## src/rtl/elastic_pipe_chain.sv

```systemverilog
// Chain of DEPTH elastic stages, each a 2-entry skid buffer (main + skid), with
// per-stage flush, global hold and a registered occupancy count.
module elastic_pipe_chain #(
    parameter int WIDTH = 32,
    parameter int DEPTH = 4,
    localparam int CNT_W = $clog2(2*DEPTH+1)
) (
    input  logic               clk,
    input  logic               reset,
    input  logic               in_valid,
    output logic               in_ready,
    input  logic [WIDTH-1:0]   in_data,
    output logic               out_valid,
    input  logic               out_ready,
    output logic [WIDTH-1:0]   out_data,
    input  logic [DEPTH-1:0]   flush_mask,
    input  logic               hold,
    output logic [CNT_W-1:0]   occupancy,
    output logic               empty
);

    localparam int CW1 = CNT_W + 1;

    logic [DEPTH-1:0]  r_mainValid;
    logic [DEPTH-1:0]  r_skidValid;
    logic [WIDTH-1:0]  r_mainData [DEPTH];
    logic [WIDTH-1:0]  r_skidData [DEPTH];
    logic [CNT_W-1:0]  r_occupancy;

    logic [DEPTH:0]    w_srcValid;
    logic [WIDTH-1:0]  w_srcData [DEPTH+1];
    logic [DEPTH:0]    w_accept;
    logic [DEPTH-1:0]  w_mainValidNext;
    logic [DEPTH-1:0]  w_skidValidNext;
    logic [WIDTH-1:0]  w_mainDataNext [DEPTH];
    logic [WIDTH-1:0]  w_skidDataNext [DEPTH];
    logic [CW1-1:0]    w_killed;
    logic [CW1-1:0]    w_occNext;

    assign in_ready  = reset & ~hold & ~r_skidValid[0];
    assign out_valid = reset & ~hold & r_mainValid[DEPTH-1];
    assign out_data  = reset ? r_mainData[DEPTH-1] : '0;
    assign occupancy = r_occupancy;
    assign empty     = (r_occupancy == '0);

    // Slot 0 is the input port, slot i+1 is stage i's main register; w_accept[DEPTH] is the output handshake.
    always_comb begin
        w_srcValid   = {r_mainValid, in_valid};
        w_srcData[0] = in_data;
        for (int i = 0; i < DEPTH; i++) begin
            w_srcData[i+1] = r_mainData[i];
            w_accept[i]    = ~hold & w_srcValid[i] & ~r_skidValid[i];
        end
        w_accept[DEPTH] = out_valid & out_ready;
    end

    always_comb begin
        w_mainValidNext = r_mainValid;
        w_skidValidNext = r_skidValid;
        w_killed        = '0;
        for (int i = 0; i < DEPTH; i++) begin
            w_mainDataNext[i] = r_mainData[i];
            w_skidDataNext[i] = r_skidData[i];
        end
        for (int i = 0; i < DEPTH; i++) begin
            if (w_accept[i+1]) begin
                if (r_skidValid[i]) begin
                    w_mainDataNext[i]  = r_skidData[i];
                    w_skidValidNext[i] = 1'b0;
                end else begin
                    w_mainValidNext[i] = 1'b0;
                end
            end
            if (w_accept[i]) begin
                if (!w_mainValidNext[i]) begin
                    w_mainDataNext[i]  = w_srcData[i];
                    w_mainValidNext[i] = 1'b1;
                end else begin
                    w_skidDataNext[i]  = w_srcData[i];
                    w_skidValidNext[i] = 1'b1;
                end
            end
            // A flush kills whatever would be resident after this edge, including an arriving entry.
            if (!hold && flush_mask[i]) begin
                w_killed = w_killed + CW1'(w_mainValidNext[i]) + CW1'(w_skidValidNext[i]);
                w_mainValidNext[i] = 1'b0;
                w_skidValidNext[i] = 1'b0;
            end
        end
        w_occNext = CW1'(r_occupancy) + CW1'(w_accept[0]) - CW1'(w_accept[DEPTH]) - w_killed;
    end

    always_ff @(posedge clk or negedge reset) begin
        if (!reset) begin
            r_mainValid <= '0;
            r_skidValid <= '0;
            r_occupancy <= '0;
        end else begin
            r_mainValid <= w_mainValidNext;
            r_skidValid <= w_skidValidNext;
            r_occupancy <= w_occNext[CNT_W-1:0];
        end
    end

    always_ff @(posedge clk) begin
        r_mainData <= w_mainDataNext;
        r_skidData <= w_skidDataNext;
    end

    occupancyInRange: assert property (@(posedge clk) disable iff (!reset)
        w_occNext <= CW1'(2*DEPTH));

endmodule
```

## config.mk

```make
export PLATFORM = asap7
export DESIGN_NAME = elastic_pipe_chain
export DESIGN_NICKNAME = d
export VERILOG_FILES = /design/src/rtl/elastic_pipe_chain.sv
export SDC_FILE = /design/constraint.sdc
export NUM_CORES = 1
export LEC_CHECK = 0
export ABC_AREA = 1
export BUFFER_PORTS_ARGS = -buffer_cell BUFx2_ASAP7_75t_R
export CORE_UTILIZATION = 58
export CORNER = WC
export DETAILED_ROUTE_END_ITERATION = 8
export PLACE_DENSITY = 0.79
export SKIP_LAST_GASP = 1
export SYNTH_ARGS = -nofsm -noshare
export SYNTH_HDL_FRONTEND = slang
export SYNTH_SLANG_ARGS = --single-unit
```

## constraint.sdc

```tcl
# times in ps, capacitances in fF
create_clock -name clk -period 1760 [get_ports clk]
set_input_delay 440 -clock clk [delete_from_list [all_inputs] [get_ports clk]]
set_output_delay 440 -clock clk [all_outputs]
set_load 2 [all_outputs]
```

## asap7_excerpts/config.mk

```make
# Excerpt of asap7/config.mk
# A value set with ?= is a default, which the design's own settings replace.
export DONT_USE_CELLS          = *x1p*_ASAP7* *xp*_ASAP7*
export DONT_USE_CELLS          += SDF* ICG*
export MIN_ROUTING_LAYER       ?= M2
export MIN_CLK_ROUTING_LAYER   ?= M4
export MAX_ROUTING_LAYER       ?= M7
```

## asap7_excerpts/tech.lef

```lef
# Excerpt of asap7/lef/asap7_tech_1x_201209.lef
LAYER M1
  TYPE ROUTING ;
  DIRECTION VERTICAL ;
  PITCH 0.036 ;
  WIDTH 0.018 ;
END M1
LAYER M2
  TYPE ROUTING ;
  DIRECTION HORIZONTAL ;
  WIDTH 0.018 ;
  PITCH 0.045 0.036 ;
END M2
LAYER M3
  TYPE ROUTING ;
  DIRECTION VERTICAL ;
  PITCH 0.036 ;
  WIDTH 0.018 ;
END M3
LAYER M4
  TYPE ROUTING ;
  DIRECTION HORIZONTAL ;
  PITCH 0.048 ;
  WIDTH 0.024 ;
END M4
LAYER M5
  TYPE ROUTING ;
  DIRECTION VERTICAL ;
  PITCH 0.048 ;
  WIDTH 0.024 ;
END M5
LAYER M6
  TYPE ROUTING ;
  DIRECTION HORIZONTAL ;
  PITCH 0.064 ;
  WIDTH 0.032 ;
END M6
LAYER M7
  TYPE ROUTING ;
  DIRECTION VERTICAL ;
  PITCH 0.064 ;
  WIDTH 0.032 ;
  TYPE ROUTING ;
  DIRECTION VERTICAL ;
END M7
# Excerpt of asap7/lef/asap7sc7p5t_28_R_1x_220121a.lef
SITE asap7sc7p5t
  CLASS CORE ;
  SIZE 0.054 BY 0.270 ;
END asap7sc7p5t
```

## asap7_excerpts/setRC.tcl

```tcl
# Excerpt of asap7/setRC.tcl
# kohm/um and fF/um, for estimates until the routed wires are extracted.
set_layer_rc -layer M2 -resistance 4.62311E-02 -capacitance 1.84542E-01
set_layer_rc -layer M3 -resistance 3.63251E-02 -capacitance 1.53955E-01
set_layer_rc -layer M4 -resistance 2.03083E-02 -capacitance 1.89434E-01
set_layer_rc -layer M5 -resistance 1.93005E-02 -capacitance 1.71593E-01
set_layer_rc -layer M6 -resistance 1.18619E-02 -capacitance 1.76146E-01
set_layer_rc -layer M7 -resistance 1.25311E-02 -capacitance 1.47030E-01
set_wire_rc -signal -resistance 3.23151E-02 -capacitance 1.73323E-01
set_wire_rc -clock -resistance 5.13971E-02 -capacitance 1.44549E-01
```

## asap7_excerpts/cells.lib

```liberty
/* Excerpt of the cell library that the flow read, with its values unchanged. Cells: for some kinds
   of gate, the type with the most instances after synthesis of run 1. Some cells of the worst setup
   path after synthesis of run 1 are included. Some of that path's arcs have their delay table, with
   only the index points near the path's slews and loads. Where several tables fit an arc's edges,
   the slowest sets its delay; tables that set no delay on this path are left out. The other tables
   are samples, cut to their first index points. Units and nominal conditions, the same in each
   file, are given once. Other cells, attributes and tables are omitted. */
/* asap7/lib/NLDM/asap7sc7p5t_AO_RVT_SS_nldm_211120.lib.gz */
library (asap7sc7p5t_AO_RVT_SS_nldm_211120) {
  delay_model : table_lookup;
  capacitive_load_unit (1,ff);
  leakage_power_unit : "1pW";
  time_unit : "1ps";
  voltage_unit : "1V";
  nom_temperature : 100;
  nom_voltage : 0.63;
  operating_conditions (PVT_0P63V_100C) {
    process : 1;
    temperature : 100;
    voltage : 0.63;
  }
  lu_table_template (delay_template_7x7_x1) {
    variable_1 : input_net_transition;
    variable_2 : total_output_net_capacitance;
  }
  cell (AO21x1_ASAP7_75t_R) {
    area : 0.08748;
    leakage_power () {
      value : 1595.57;
    }
    pin (Y) {
      direction : output;
      function : "(A1 * A2) + (B)";
    }
    pin (A1) {
      direction : input;
      capacitance : 0.514506;
    }
    pin (A2) {
      direction : input;
      capacitance : 0.528252;
    }
    pin (B) {
      direction : input;
      capacitance : 0.529141;
    }
  }
  cell (AOI21x1_ASAP7_75t_R) {
    area : 0.11664;
    pin (Y) {
      direction : output;
      function : "(!A1 * !B) + (!A2 * !B)";
      timing () {
        related_pin : "B";
        timing_sense : negative_unate;
        timing_type : combinational;
        when : "(A1 * !A2)";
        cell_fall (delay_template_7x7_x1) {
          index_1 ("20, 40");
          index_2 ("1.44, 2.88");
          values ( \
            "17.3243, 22.6154", \
            "23.3249, 30.1635" \
          );
        }
      }
    }
    pin (A1) {
      direction : input;
      capacitance : 1.02945;
    }
    pin (A2) {
      direction : input;
      capacitance : 0.885352;
    }
    pin (B) {
      direction : input;
      capacitance : 1.06635;
    }
  }
}
/* asap7/lib/NLDM/asap7sc7p5t_INVBUF_RVT_SS_nldm_220122.lib.gz */
library (asap7sc7p5t_INVBUF_RVT_SS_nldm_211120) {
  cell (INVx1_ASAP7_75t_R) {
    area : 0.04374;
    leakage_power () {
      value : 707.158;
    }
    pin (Y) {
      direction : output;
      function : "!A";
    }
    pin (A) {
      direction : input;
      capacitance : 0.578766;
    }
  }
}
/* asap7/lib/NLDM/asap7sc7p5t_OA_RVT_SS_nldm_211120.lib.gz */
library (asap7sc7p5t_OA_RVT_SS_nldm_211120) {
  lu_table_template (delay_template_7x7_x1) {
    variable_1 : input_net_transition;
    variable_2 : total_output_net_capacitance;
  }
  cell (OAI21x1_ASAP7_75t_R) {
    area : 0.11664;
    pin (Y) {
      direction : output;
      function : "(!A1 * !A2) + (!B)";
      timing () {
        related_pin : "B";
        timing_sense : negative_unate;
        timing_type : combinational;
        when : "(!A1 * A2)";
        cell_fall (delay_template_7x7_x1) {
          index_1 ("20, 40");
          index_2 ("1.44, 2.88, 5.76");
          values ( \
            "19.6217, 26.0018, 38.6751", \
            "25.5968, 32.918, 45.6785" \
          );
        }
      }
    }
    pin (A1) {
      direction : input;
      capacitance : 1.02824;
    }
    pin (A2) {
      direction : input;
      capacitance : 0.874367;
    }
    pin (B) {
      direction : input;
      capacitance : 1.16756;
    }
  }
}
/* asap7/lib/NLDM/asap7sc7p5t_SEQ_RVT_SS_nldm_220123.lib */
library (asap7sc7p5t_SEQ_RVT_SS_nldm_220123) {
  power_lut_template (passive_power_template_7x1) {
    variable_1 : input_transition_time;
  }
  cell (DFFHQNx1_ASAP7_75t_R) {
    area : 0.2916;
    leakage_power () {
      value : 3148.24;
    }
    pin (QN) {
      direction : output;
      function : "IQN";
    }
    pin (CLK) {
      direction : input;
      capacitance : 0.446638;
      internal_power () {
        when : "(!D * !QN)";
        fall_power (passive_power_template_7x1) {
          index_1 ("5, 10");
          values ( \
            "0.451302, 0.449199" \
          );
        }
      }
    }
    pin (D) {
      direction : input;
      capacitance : 0.524726;
    }
    ff (IQN,IQNN) {
      clocked_on : "CLK";
      next_state : "!D";
    }
  }
}
/* asap7/lib/NLDM/asap7sc7p5t_SIMPLE_RVT_SS_nldm_211120.lib.gz */
library (asap7sc7p5t_SIMPLE_RVT_SS_nldm_211120) {
  lu_table_template (delay_template_7x7_x1) {
    variable_1 : input_net_transition;
    variable_2 : total_output_net_capacitance;
  }
  power_lut_template (power_template_7x7_x1) {
    variable_1 : input_transition_time;
    variable_2 : total_output_net_capacitance;
  }
  cell (FAx1_ASAP7_75t_R) {
    area : 0.20412;
    pin (CON) {
      direction : output;
      function : "(!A * !B) + (!A * !CI) + (!B * !CI)";
    }
    pin (SN) {
      direction : output;
      function : "(A * B * !CI) + (A * !B * CI) + (!A * B * CI) + (!A * !B * !CI)";
      timing () {
        related_pin : "B";
        timing_sense : non_unate;
        timing_type : combinational;
        cell_fall (delay_template_7x7_x1) {
          index_1 ("80, 160");
          index_2 ("0.72, 1.44");
          values ( \
            "78.6443, 101.412", \
            "96.4144, 122.663" \
          );
        }
      }
    }
    pin (A) {
      direction : input;
      capacitance : 1.68142;
    }
    pin (B) {
      direction : input;
      capacitance : 1.83977;
    }
    pin (CI) {
      direction : input;
      capacitance : 1.3961;
    }
  }
  cell (NOR2x1_ASAP7_75t_R) {
    area : 0.08748;
    leakage_power () {
      value : 1352.53;
    }
    pin (Y) {
      direction : output;
      function : "(!A * !B)";
      timing () {
        related_pin : "A";
        timing_sense : negative_unate;
        timing_type : combinational;
        cell_rise (delay_template_7x7_x1) {
          index_1 ("20, 40, 80");
          index_2 ("0.72, 1.44");
          values ( \
            "18.4022, 23.1218", \
            "22.2957, 27.9085", \
            "26.8562, 33.9783" \
          );
        }
      }
      internal_power () {
        related_pin : "B";
        rise_power (power_template_7x7_x1) {
          index_1 ("5, 10, 20");
          index_2 ("0.72, 1.44");
          values ( \
            "0.179063, 0.181669", \
            "0.174262, 0.177388", \
            "0.170389, 0.172932" \
          );
        }
      }
    }
    pin (A) {
      direction : input;
      capacitance : 0.940205;
    }
    pin (B) {
      direction : input;
      capacitance : 0.955654;
    }
  }
}
```

The excerpt's cells in the synthesized netlist of run 1
{"cell_type": "DFFHQNx1", "count": 256, "total_area_um2": 74.650}
{"cell_type": "NOR2x1", "count": 248, "total_area_um2": 21.695}
{"cell_type": "INVx1", "count": 187, "total_area_um2": 8.179}
{"cell_type": "AO21x1", "count": 105, "total_area_um2": 9.185}
{"cell_type": "AOI21x1", "count": 38, "total_area_um2": 4.432}
{"cell_type": "OAI21x1", "count": 9, "total_area_um2": 1.050}
{"cell_type": "FAx1", "count": 6, "total_area_um2": 1.225}
{"cell_type": "other types (23)", "count": 331, "total_area_um2": 39.468}
{"cell_type": "total", "count": 1180, "total_area_um2": 159.884}

Slew, load and delay along the worst setup path after synthesis of run 1
No wires, ideal clock.
{"block": "synth_path_start", "kind": "in2reg", "port_arrival_ps": 440.0}
{"cell_type": "INVx6", "arc": "A -> Y", "edges": "rise -> fall", "input_transition_ps": 0.0, "fanout": 10, "load_fF": 7.92, "cell_delay_ps": 8.9, "t_out_ps": 448.9}
{"cell_type": "AOI21x1", "arc": "A2 -> Y", "edges": "fall -> rise", "input_transition_ps": 14.8, "fanout": 4, "load_fF": 3.86, "cell_delay_ps": 37.5, "t_out_ps": 486.5}
{"cell_type": "INVx2", "arc": "A -> Y", "edges": "rise -> fall", "input_transition_ps": 70.5, "fanout": 2, "load_fF": 2.07, "cell_delay_ps": 25.0, "t_out_ps": 511.4}
{"cell_type": "BUFx6f", "arc": "A -> Y", "edges": "fall -> fall", "input_transition_ps": 26.4, "fanout": 10, "load_fF": 5.83, "cell_delay_ps": 34.5, "t_out_ps": 545.9}
{"cell_type": "NAND2x2", "arc": "B -> Y", "edges": "fall -> rise", "input_transition_ps": 17.3, "fanout": 2, "load_fF": 2.04, "cell_delay_ps": 18.8, "t_out_ps": 564.7}
{"cell_type": "OAI21x1", "arc": "B -> Y", "edges": "rise -> fall", "input_transition_ps": 36.2, "fanout": 4, "load_fF": 3.26, "cell_delay_ps": 33.3, "t_out_ps": 598.0}
{"cell_type": "NAND3x1", "arc": "A -> Y", "edges": "fall -> rise", "input_transition_ps": 41.3, "fanout": 2, "load_fF": 1.81, "cell_delay_ps": 34.3, "t_out_ps": 632.2}
{"cell_type": "NAND2x1", "arc": "B -> Y", "edges": "rise -> fall", "input_transition_ps": 46.0, "fanout": 1, "load_fF": 0.85, "cell_delay_ps": 19.3, "t_out_ps": 651.5}
{"cell_type": "XOR2x2", "arc": "A -> Y", "edges": "fall -> rise", "input_transition_ps": 21.3, "fanout": 1, "load_fF": 0.51, "cell_delay_ps": 49.1, "t_out_ps": 700.6}
{"cell_type": "AO21x2", "arc": "A1 -> Y", "edges": "rise -> rise", "input_transition_ps": 14.4, "fanout": 2, "load_fF": 2.20, "cell_delay_ps": 34.7, "t_out_ps": 735.3}
{"cell_type": "FAx1", "arc": "A -> SN", "edges": "rise -> rise", "input_transition_ps": 24.1, "fanout": 1, "load_fF": 0.91, "cell_delay_ps": 62.0, "t_out_ps": 797.4}
{"cell_type": "NOR2x1", "arc": "A -> Y", "edges": "rise -> fall", "input_transition_ps": 65.8, "fanout": 1, "load_fF": 0.53, "cell_delay_ps": 27.9, "t_out_ps": 825.3}
{"cell_type": "AO21x1", "arc": "B -> Y", "edges": "fall -> fall", "input_transition_ps": 25.9, "fanout": 1, "load_fF": 1.12, "cell_delay_ps": 38.8, "t_out_ps": 864.1}
{"cell_type": "BUFx6f", "arc": "A -> Y", "edges": "fall -> fall", "input_transition_ps": 19.3, "fanout": 2, "load_fF": 2.56, "cell_delay_ps": 28.2, "t_out_ps": 892.3}
{"cell_type": "FAx1", "arc": "A -> SN", "edges": "fall -> fall", "input_transition_ps": 11.7, "fanout": 1, "load_fF": 0.94, "cell_delay_ps": 66.4, "t_out_ps": 958.7}
{"cell_type": "NOR2x1", "arc": "A -> Y", "edges": "fall -> rise", "input_transition_ps": 46.6, "fanout": 1, "load_fF": 1.07, "cell_delay_ps": 25.9, "t_out_ps": 984.6}
{"cell_type": "AOI21x1", "arc": "B -> Y", "edges": "rise -> fall", "input_transition_ps": 28.9, "fanout": 1, "load_fF": 1.84, "cell_delay_ps": 21.6, "t_out_ps": 1006.2}
{"cell_type": "FAx1", "arc": "B -> CON", "edges": "fall -> rise", "input_transition_ps": 35.4, "fanout": 1, "load_fF": 1.84, "cell_delay_ps": 54.6, "t_out_ps": 1060.9}
{"cell_type": "FAx1", "arc": "B -> SN", "edges": "rise -> fall", "input_transition_ps": 85.8, "fanout": 2, "load_fF": 1.33, "cell_delay_ps": 99.4, "t_out_ps": 1160.3}
{"cell_type": "AND2x2", "arc": "A -> Y", "edges": "fall -> fall", "input_transition_ps": 65.3, "fanout": 1, "load_fF": 1.68, "cell_delay_ps": 50.8, "t_out_ps": 1211.1}
{"cell_type": "FAx1", "arc": "A -> CON", "edges": "fall -> rise", "input_transition_ps": 18.3, "fanout": 1, "load_fF": 0.90, "cell_delay_ps": 35.5, "t_out_ps": 1246.6}
{"cell_type": "XOR2x2", "arc": "B -> Y", "edges": "rise -> fall", "input_transition_ps": 67.7, "fanout": 1, "load_fF": 0.89, "cell_delay_ps": 50.5, "t_out_ps": 1297.2}
{"cell_type": "XOR2x2", "arc": "B -> Y", "edges": "fall -> fall", "input_transition_ps": 16.6, "fanout": 1, "load_fF": 0.85, "cell_delay_ps": 40.7, "t_out_ps": 1337.9}
{"cell_type": "XOR2x2", "arc": "A -> Y", "edges": "fall -> rise", "input_transition_ps": 15.8, "fanout": 1, "load_fF": 0.53, "cell_delay_ps": 47.3, "t_out_ps": 1385.2}
{"block": "synth_capture", "arrival_time_ps": 1385.2, "required_ps": 1725.8, "setup_slack_ps": 340.6}

==> impl_metrics.csv, run 1 <==
group,metric,value,unit
worst_setup_path,reg2reg_to,"occupancy[3]$_DFF_PN0_",
worst_setup_path,r2r_slack,518,ps
floorplanning,start_util,58.75,%
pwr,net-switching-power,140.9,uW
final_layout,diodes,0,
logic_synthesis,synthAdderAreaFrac,0.7660,%
final_layout,layout-drive-gt1-share,16.22,%
logic_synthesis,syn_inst,1180,
logic_synthesis,ys.flop_type,"DFFHQNx1",
worst_hold_path,hold_path_end,"r_mainData[113]$_DFF_P_",
place,portBuffers,79,
logic_synthesis,synth_area_leaders,"DFFHQNx1 47%, NOR2x1 14%, AO221x1 8.8%",
pwr,total_leakage_power,1.859,uW
detailed_routing,routedWlPerCell,1.753,um
worst_setup_path,r2r_cells,21,
detailed_routing,antenna_left,0,
pwr,internal-power,375.1,uW
sta,tightest_slew,256.0,ps
sta,fin_tns_setup,0,ps
worst_setup_path,crit_required,1870,ps
pwr,pwr-share-clk,20.2,%
outcome,status,"finished, final reports clean",
final_layout,syn2layout_area_growth,7.998,%
detailed_routing,drtIter0Drc,372,
detailed_routing,drt_pass1_iterations,4,
floorplanning,dieHeight,18.60,um
global_route,grt_max_degree,65,
sta,hold_violations,0,
worst_setup_path,crit_type,"input port to register",
pwr,ir_worst_vdd,1564,uV
clocking,cts-resized-gates,0,
worst_hold_path,hold_start,"r_skidData[113]$_DFFE_PP_",
sta,min_period,1476,ps
final_layout,nNetsFinal,1292,
logic_synthesis,syn-cell-area,159.9,um2
logic_synthesis,synth_top_area_share,46.69,%
pwr,p_comb_share,24.9,%
flow_run,drv_cap,0,
clocking,postCtsHoldBufs,0,
logic_synthesis,synth-compound-area-share,22.26,%
place,routabilityCongestion,0.5390,
clocking,cts_tree,"built",
pwr,fin_total_pwr,517.8,uW
pwr,swShare,27.21,%
logic_synthesis,synthXorXnorAreaFrac,0.8025,%
logic_synthesis,postSynthRegisterBits,268,
detailed_routing,post-route-drc-count,0,
worst_hold_path,hold_path_class,"register to register",
worst_setup_path,worstReg2RegStart,"r_skidValid[1]$_DFF_PN0_",
global_route,grt_pass1_vias,8633,
floorplanning,core_region_area,272.2,um2
sta,slew_headroom,20.01,%
worst_setup_path,worstSetupEndpointType,"register",
sta,rsz0062_at_grt,"no",
sta,fmax,677.3,MHz
global_route,overflow,0,
detailed_routing,vias,9757,
clocking,clk_path_buf_depth,3,
logic_synthesis,ys_top_cells_by_count,"256 x DFFHQNx1, 248 x NOR2x1, 187 x INVx1",
floorplanning,dieArea,346.1,um2
logic_synthesis,synthArstFlopShare,4.478,%
place,hpwl,1656,um
place,place_area,165.4,um2
clocking,cts_root_buf,"BUFx4",
sta,final_min_period_over_clock_period,83.89,%
detailed_routing,totalWireLength,2430,um
sta,drv_slew,0,
logic_synthesis,yosys.area_share.simple,17.87,%
clocking,cts_setup_buffers,0,
logic_synthesis,yosysTopAreaCell,"DFFHQNx1",
sta,setup_viol,0,
detailed_routing,vias_per_cell,7.040,
pwr,powerDensity,2999,nW/um2
logic_synthesis,synth_most_common_cell,"DFFHQNx1",
clocking,path_clk_slew,24,ps
logic_synthesis,synth_comb_area_leader,"compound AO/OA/AOI/OAI gates",
logic_synthesis,syn_area_per_cell,0.1355,um2
clocking,htree_num_levels,1,
final_layout,fin_area,172.7,um2
global_route,grt_usage,8.385,%
worst_hold_path,hold_depth,1,
worst_setup_path,cp_max_fo,20,
clocking,cts_buffers,30,
sta,skew,13.03,ps
logic_synthesis,ys_warn_count,1,
floorplanning,die_w,18.60,um
worst_setup_path,cp.arrival,1587,ps
floorplanning,io_pins,80,
floorplanning,rows,61,
logic_synthesis,yosysUniqueCellTypes,30,
global_route,grt_pass1_wl,4010,um
logic_synthesis,yosysSeqAreaShare,49.53,%
clocking,clock_sinks,268,
pwr,p_seq_share,54.9,%
clocking,clock_latency,150,ps
worst_setup_path,worstSetupStartpointType,"input port",
-- power groups by stage --
stage          Clock [uW]  Combinational, uW  Sequential [uW]
2_1_floorplan           0                112              286
3_3_place_gp            0                127              288
3_5_place_dp            0                128              289
4_1_cts               106                129              284
5_1_grt               111                137              287
6_report              105                129              284
-- flip-flops by register name, summed over array words and instances (netlist names) --
register,count
occupancy,4
r_skidValid,4
r_mainData,128
r_mainValid,4
r_skidData,128
-- cells in the final DEF, fill, tap and decap left out, types with 3 or more instances in the layout --
master / synthesis / routed
INVx2: 3 / 6
NAND2x1: 48 / 48
AND2x2: 12 / 12
XOR2x2: 6 / 6
NAND3x1: 3 / 3
OAI21x1: 9 / 9
AOI21x1: 38 / 38
AO221x1: 97 / 97
DFFHQNx1: 256 / 256
BUFx2: 65 / 102
AND3x1: 6 / 6
INVx1: 187 / 184
TIEHIx1: 1 / 12
BUFx8: 0 / 27
FAx1: 6 / 6
BUFx4f: 0 / 7
AO21x1: 105 / 105
DFFASRHQNx1: 12 / 12
BUFx4: 0 / 3
NOR2x1: 248 / 248
AO32x1: 31 / 31
OA21x2: 30 / 30
-- kinds of logic after synthesis --
| logic type | count (synthesis) |
|---|---|
| xor gates and xnor gates | 8 |
| other | 1 |
| DFF | 268 |
| AOI/OAI and AO/OA | 311 |
| adders and majority gates | 6 |
| and+or+nand+nor | 323 |
| buffers and inverters | 263 |
-- metrics by stage --
stage          std cells  setup WS [ps]  hold WS, ps  utilization [%]
2_1_floorplan       1191          340.6        71.92                -
3_3_place_gp        1335          156.8        74.17            60.79
3_5_place_dp        1335          134.2        75.20            60.79
4_1_cts             1386          282.7        75.46            63.45
5_1_grt             1386          233.9        77.78            63.45
6_report            1386          283.6        74.89            63.45
-- cell type report --
type | count | area (um2)
flip-flops and latches | 268 | 79.20
well taps | 122 | 3.558
multi-input cells | 648 | 66.67
fillers | 1376 | 99.48
inverters | 191 | 8.515
repair buffers | 94 | 6.969
tie cells | 12 | 0.5249
clock inverters | 1 | 0.07290
clock buffers | 50 | 7.159
-- worst max-delay path: stages --
cell and delay [ps]:
BUFx2 39, INVx6 26, AOI21x1 44, INVx2 64
NOR2x1 98, OAI21x1 56, NAND3x1 43, NAND2x1 22
XOR2x2 50, AO21x2 36, FAx1 64, NOR2x1 29
AO21x1 48, FAx1 74, NOR2x1 27, AOI21x1 23
FAx1 57, FAx1 108, AND2x2 56, FAx1 36
XOR2x2 51, XOR2x2 41, XOR2x2 48
-- worst max-delay path by stage --
stage               startpoint                     end  depth (start not counted)
finish                    hold  occupancy[3]$_DFF_PN0_                         23
global route              hold  occupancy[3]$_DFF_PN0_                         23
CTS                       hold  occupancy[3]$_DFF_PN0_                         23
detailed placement        hold  occupancy[3]$_DFF_PN0_                         23
global placement          hold  occupancy[3]$_DFF_PN0_                         23
floorplan                 hold  occupancy[3]$_DFF_PN0_                         24
-- layer usage --
layer | global-route usage [%] | vias up | wire length, um
M3 | 14.75 | 501 | 1028
M6 | 0 | 0 | 0
M7 | 0 | - | 0
M5 | 1.921 | 0 | 74
M1 | - | 3983 | -
M4 | 2.141 | 73 | 216
M2 | 22.74 | 5200 | 1110
Note: power is estimated with default switching activity, not from simulation.
==> inputs of run 2 (changes only) <==
- ABC_AREA: 1 -> 0
- CORE_UTILIZATION: 58 -> 55
- PLACE_DENSITY: 0.79 -> 0.78
- clock period: 1760 -> 1205 ps (I/O delays scaled with it)
==> run 2 against run 1 <==
  * Via count down 3.0%
  * Sequential share of layout area down 0.75 points
  * Critical path depth decreased by 6
  * Routed wire length up 4.1%
  * Clock power rose by 68%
  * First-iteration DRC count fell by 21%
  * Flip-flop and latch count did not move
  * Sequential power grew 35%
  * Combinational power decreased by 5%
  * Count of clock-buffer cells in the layout is 4 higher
  * Total power is 31% higher
  * Largest cell class unchanged
  * Largest power group unchanged
==> impl_metrics.csv, run 2 <==
group,metric,value,unit
sta,skew,12.42,ps
detailed_routing,vias,9468,
final_layout,final_cell_mix,"256 x DFFHQNx1, 131 x AND2x2, 108 x BUFx2",
sta,fin_tns_setup,0,ps
clocking,postCtsHoldBufs,0,
logic_synthesis,synth_top_area_share,46.21,%
floorplanning,io_pins,80,
logic_synthesis,postSynthRegisterBits,268,
logic_synthesis,yosysSeqAreaShare,49.02,%
worst_setup_path,cp_slowest_cell,"FAx1",
floorplanning,dieArea,366.3,um2
global_route,grt_max_degree,65,
logic_synthesis,syn_area_per_cell,0.1488,um2
detailed_routing,totalWireLength,2530,um
sta,min_period,1016,ps
detailed_routing,drt_pass1_iterations,4,
final_layout,layout-drive-gt1-share,35.50,%
logic_synthesis,yosysTopAreaCell,"DFFHQNx1",
sta,rsz0062_at_grt,"no",
final_layout,nNetsFinal,1193,
sta,drv_slew,0,
final_layout,reg_top3,"r_mainData: 128 flops, r_skidData: 128 flops",
detailed_routing,post-route-drc-count,0,
floorplanning,core_region_area,290.3,um2
logic_synthesis,synthArstFlopShare,4.478,%
floorplanning,rows,63,
worst_setup_path,crit_required,1316,ps
worst_setup_path,crit_family,"adder cells",
logic_synthesis,ys.flop_type,"DFFHQNx1",
worst_setup_path,worstSetupStartpointType,"input port",
final_layout,diodes,0,
clocking,clock_latency,149,ps
sta,fmax,983.9,MHz
global_route,grt_pass1_vias,8791,
clocking,clk_path_buf_depth,3,
logic_synthesis,ys_warn_count,1,
place,hpwl,1744,um
sta,holdWs,75.62,ps
worst_setup_path,r2r_cells,15,
sta,tightest_slew,269.6,ps
logic_synthesis,yosysUniqueCellTypes,37,
outcome,status,"finished, final reports clean",
clocking,cts-resized-gates,0,
worst_setup_path,crit_type,"input port to register",
pwr,fin_total_pwr,680.5,uW
worst_hold_path,hold_depth,1,
clocking,cts_tree,"built",
detailed_routing,vias_per_cell,7.311,
global_route,grt_pass1_wl,4264,um
place,routabilityCongestion,0.5268,
floorplanning,die_w,19.14,um
worst_setup_path,path_cells,"BUFx2, NOR2x1, NAND2x1, OR3x1, OAI21x1, FAx1, NAND2x1, OA21x2, FAx1, OA21x2, FAx1, FAx1, AND3x1, FAx1, XNOR2x2, XNOR2x1, XNOR2x1",
global_route,overflow,0,
clocking,path_clk_slew,23,ps
worst_setup_path,worstSetupEndpointType,"register",
clocking,cts_setup_buffers,0,
flow_run,drv_cap,0,
floorplanning,dieHeight,19.14,um
worst_setup_path,critPathBufInv,1,
sta,setup_viol,0,
floorplanning,start_util,55.66,%
worst_hold_path,hold_path_class,"register to register",
final_layout,final_common_cell,"DFFHQNx1",
worst_setup_path,worst-path-stages,17,
detailed_routing,antenna_left,0,
logic_synthesis,syn_inst,1086,
clocking,clock_sinks,268,
clocking,cts_root_buf,"BUFx4",
worst_setup_path,cp.arrival,1128,ps
final_layout,syn2layout_area_growth,8.654,%
sta,slew_headroom,15.75,%
pwr,ir_worst_vdd,1318,uV
clocking,htree_num_levels,1,
pwr,powerDensity,3877,nW/um2
logic_synthesis,syn-cell-area,161.6,um2
final_layout,final_util,60.48,%
worst_setup_path,cpMostUsedCell,"FAx1",
pwr,total_leakage_power,2.220,uW
clocking,cts_buffers,31,
logic_synthesis,synth_most_common_cell,"DFFHQNx1",
worst_setup_path,slowest_delay,109,ps
detailed_routing,routedWlPerCell,1.954,um
logic_synthesis,ys_top_cells_by_count,"256 x DFFHQNx1, 131 x AND2x2, 100 x OAI21x1",
sta,hold_violations,0,
logic_synthesis,synth_area_leaders,"DFFHQNx1 46%, OAI21x1 7.2%, AND2x2 7.1%",
global_route,grt_usage,8.472,%
sta,final_min_period_over_clock_period,84.35,%
place,portBuffers,79,
worst_setup_path,cp_max_fo,8,
detailed_routing,drtIter0Drc,294,
## run 2: cell count changes after synthesis, sizes merged, moves of 13 or more
cell	delta
NOR2	-180
OAI21	+91
AO221	-66
INV	-104
OA33	+31
NAND2	-35
AOI21	+60
BUF	+13
OA21	-21
OA22	+64
AND2	+119
AO32	-31
AO21	-64
## run 2: area by class of cell
class | instances | area (um2)
tap | 126 | 3.674
multi-input combinational | 645 | 71.92
sequential | 268 | 79.20
tie | 12 | 0.5249
clock buffer | 54 | 8.515
fill | 1452 | 114.7
clock inverter | 2 | 0.4228
timing repair buffer | 101 | 7.421
inverter | 87 | 3.864
## run 2: stage by stage
stage / cells / worst slack, ps / area [um2]
final: 1295 / 188.6 / 175.5
after global routing: 1295 / 152.7 / 175.5
after CTS: 1295 / 187.9 / 175.5
after global placement: 1239 / 56.54 / 166.6
after detailed placement: 1239 / 35.28 / 166.6
after floorplan: 1097 / 21.74 / 162.0
## run 2: where the power goes
group / internal [uW] / total (uW) / switching [uW]
registers: 326 / 383 / 56.1
clock network: 105 / 176 / 70.1
logic: 68.5 / 122 / 52.5
total: 500 / 680 / 179
## run 2: per-layer routing
| layer | GRT usage, % | wire, um | up-vias |
|---|---|---|---|
| M7 | 0 | 0 | - |
| M3 | 14.60 | 1084 | 391 |
| M2 | 23.57 | 1160 | 5171 |
| M4 | 1.907 | 220 | 64 |
| M5 | 1.748 | 64 | 0 |
| M1 | - | - | 3842 |
| M6 | 0 | 0 | 0 |
## run 2: final timing paths
| kind | slack, ps | to | from |
|---|---|---|---|
| max in group asynchronous | 889 | r_mainValid[0]$_DFF_PN0_ | reset |
| worst min-delay path | 76 | r_mainData[19]$_DFF_P_ | r_mainData[19]$_DFF_P_ |
| worst max register to register | 220 | occupancy[3]$_DFF_PN0_ | r_mainValid[0]$_DFF_PN0_ |
| worst max-delay path | 189 | occupancy[3]$_DFF_PN0_ | hold |
| min in group asynchronous | 247 | r_mainValid[3]$_DFF_PN0_ | reset |
| worst min register to register | 76 | r_mainData[19]$_DFF_P_ | r_mainData[19]$_DFF_P_ |
## run 2: cells by family after synthesis
group	share of synthesized area, %
xor+xnor	0.8122
flops	49.02
compound gates	29.19
buf+inv	6.434
fa+ha+maj	0.8393
other cells	0.02707
simple gates	13.67
==> inputs of run 3 (changes only) <==
- CORE_UTILIZATION: 55 -> 58
- PLACE_DENSITY: 0.78 -> 0.79
- clock period: 1205 -> 1053 ps (I/O delays scaled with it)
==> run 3 against run 2 <==
  * Final cell count up 1.2%
  * Hold slack better by 0.30 ps
  * Utilization up 3.7 points
  * Total power up 11%
  * Flip-flop and latch count unchanged
  * Via count up 1.9%
  * Routed wire length unchanged
  * Critical path type is now register to register
  * Sequential power up 14%
==> impl_metrics.csv, run 3 (synthesis results as in run 2) <==
group,metric,value,unit
final_layout,reg_top3,"r_mainData: 128 flops, r_skidData: 128 flops",
floorplanning,start_util,58.98,%
detailed_routing,routedWlPerCell,1.930,um
final_layout,n_fill_cell,1359,
sta,rsz0062_at_grt,"no",
sta,hold_violations,0,
global_route,overflow,0,
floorplanning,io_pins,80,
global_route,grt_max_degree,65,
clocking,cts_root_buf,"BUFx4",
worst_setup_path,crit_required,1171,ps
worst_setup_path,cp_max_fo,10,
clocking,cts_buffers,31,
global_route,grt_usage,8.911,%
clocking,clock_latency,150,ps
pwr,total_leakage_power,2.220,uW
worst_setup_path,r2r_slack,95,ps
final_layout,nNetsFinal,1212,
global_route,grt_pass1_vias,8755,
floorplanning,core_region_area,273.9,um2
detailed_routing,post-route-drc-count,0,
sta,drv_slew,0,
worst_setup_path,worstReg2RegStart,"r_mainValid[0]$_DFF_PN0_",
worst_hold_path,hold_start,"r_mainData[13]$_DFF_P_",
worst_setup_path,crit_type,"register to register",
floorplanning,dieHeight,18.69,um
place,routabilityCongestion,0.5345,
sta,tightest_slew,253.1,ps
detailed_routing,totalWireLength,2530,um
final_layout,final_cell_mix,"256 x DFFHQNx1, 131 x AND2x2, 127 x BUFx2",
floorplanning,dieArea,349.3,um2
clocking,htree_num_levels,1,
sta,slew_headroom,20.90,%
detailed_routing,drt_pass1_iterations,4,
pwr,ir_worst_vdd,2342,uV
clocking,postCtsHoldBufs,0,
final_layout,layout-drive-gt1-share,36.75,%
detailed_routing,wl_m4,208,um
final_layout,diodes,0,
sta,fmax,1044,MHz
detailed_routing,vias,9651,
worst_setup_path,r2r_cells,15,
sta,final_min_period_over_clock_period,90.99,%
place,hpwl,1723,um
worst_setup_path,reg2reg_to,"occupancy[3]$_DFF_PN0_",
pwr,powerDensity,4309,nW/um2
detailed_routing,wl_m2,1161,um
detailed_routing,vias_per_cell,7.362,
worst_hold_path,hold_depth,1,
final_layout,fin_area,175.7,um2
sta,setup_ws,94.89,ps
pwr,fin_total_pwr,757.3,uW
global_route,grt_pass1_wl,4267,um
clocking,cts_tree,"built",
sta,skew,14.67,ps
place,place_area,168.1,um2
sta,min_period,958.1,ps
clocking,clock_sinks,268,
worst_setup_path,worstSetupStartpointType,"register",
detailed_routing,drtIter0Drc,262,
worst_setup_path,worstSetupEndpointType,"register",
clocking,clk_path_buf_depth,3,
worst_hold_path,hold_path_class,"register to register",
floorplanning,rows,61,
place,place_ws,-42.80,ps
detailed_routing,routed-wl-m3,1097,um
final_layout,syn2layout_area_growth,8.781,%
floorplanning,die_w,18.69,um
sta,setup_viol,0,
clocking,cts_setup_buffers,0,
clocking,path_clk_slew,24,ps
place,portBuffers,79,
clocking,cts-resized-gates,0,
final_layout,final_common_cell,"DFFHQNx1",
flow_run,drv_cap,0,
outcome,status,"finished, final reports clean",
detailed_routing,antenna_left,0,
worst_setup_path,cp.arrival,1076,ps
worst_hold_path,hold_path_end,"r_mainData[13]$_DFF_P_",
run 3: worst max path at each step:
stage                             start                      to  slack [ps]  depth (start not counted)
2_1_floorplan                      hold  occupancy[3]$_DFF_PN0_         -63                         20
3_3_place_gp                   in_valid  occupancy[3]$_DFF_PN0_         -28                         16
3_5_place_dp                   in_valid  occupancy[3]$_DFF_PN0_         -43                         16
4_1_cts        r_mainValid[0]$_DFF_PN0_  occupancy[3]$_DFF_PN0_          91                         15
5_1_grt        r_mainValid[0]$_DFF_PN0_  occupancy[3]$_DFF_PN0_          46                         15
6_report       r_mainValid[0]$_DFF_PN0_  occupancy[3]$_DFF_PN0_          95                         15
run 3: routing by layer:
layer  GRT usage, %  part of all wire (%)
M2            24.69                    46
M3            15.60                    43
M4            2.073                   8.2
M5            1.685                   2.5
M6                0                     0
M7                0                     0
run 3: final cells by class:
| class | instances | area [um2] | area share (%) |
|---|---|---|---|
| Tap cell | 122 | 3.558 | 2.024 |
| Clock inverter | 3 | 0.4666 | 0.2655 |
| Clock buffer | 54 | 7.188 | 4.090 |
| Multi-Input combinational cell | 645 | 72.04 | 40.99 |
| Sequential cell | 268 | 79.20 | 45.06 |
| Inverter | 87 | 3.864 | 2.198 |
| Tie cell | 12 | 0.5249 | 0.2987 |
| Timing Repair Buffer | 120 | 8.908 | 5.069 |
run 3: stage by stage:
stage	utilization, %	std cells	hold slack [ps]	setup TNS, ps
finish	64.16	1311	75.92	0
floorplan	-	1097	73.86	-62.91
detailed placement	61.36	1254	76.68	-42.80
global placement	61.36	1254	75.86	-27.89
global route	64.16	1311	78.89	0
CTS	64.16	1311	76.88	0
run 3: report_power, final:
group	switching (uW)	internal (uW)	total (uW)
combinational	60.5	80.8	143
clock	80.0	96.4	176
sequential	64.6	373	438
run 3: critical path: stages, from the launching register on:
cell         delay (ps)
DFFASRHQNx1         152
OR4x1                79
AOI211x1             33
XOR2x2               53
FAx1                 73
NAND2x1              25
OA21x2               40
FAx1                 60
OA21x2               47
FAx1                 51
FAx1                 94
AND3x1               57
FAx1                 36
XNOR2x2              54
XNOR2x1              35
XNOR2x1              36
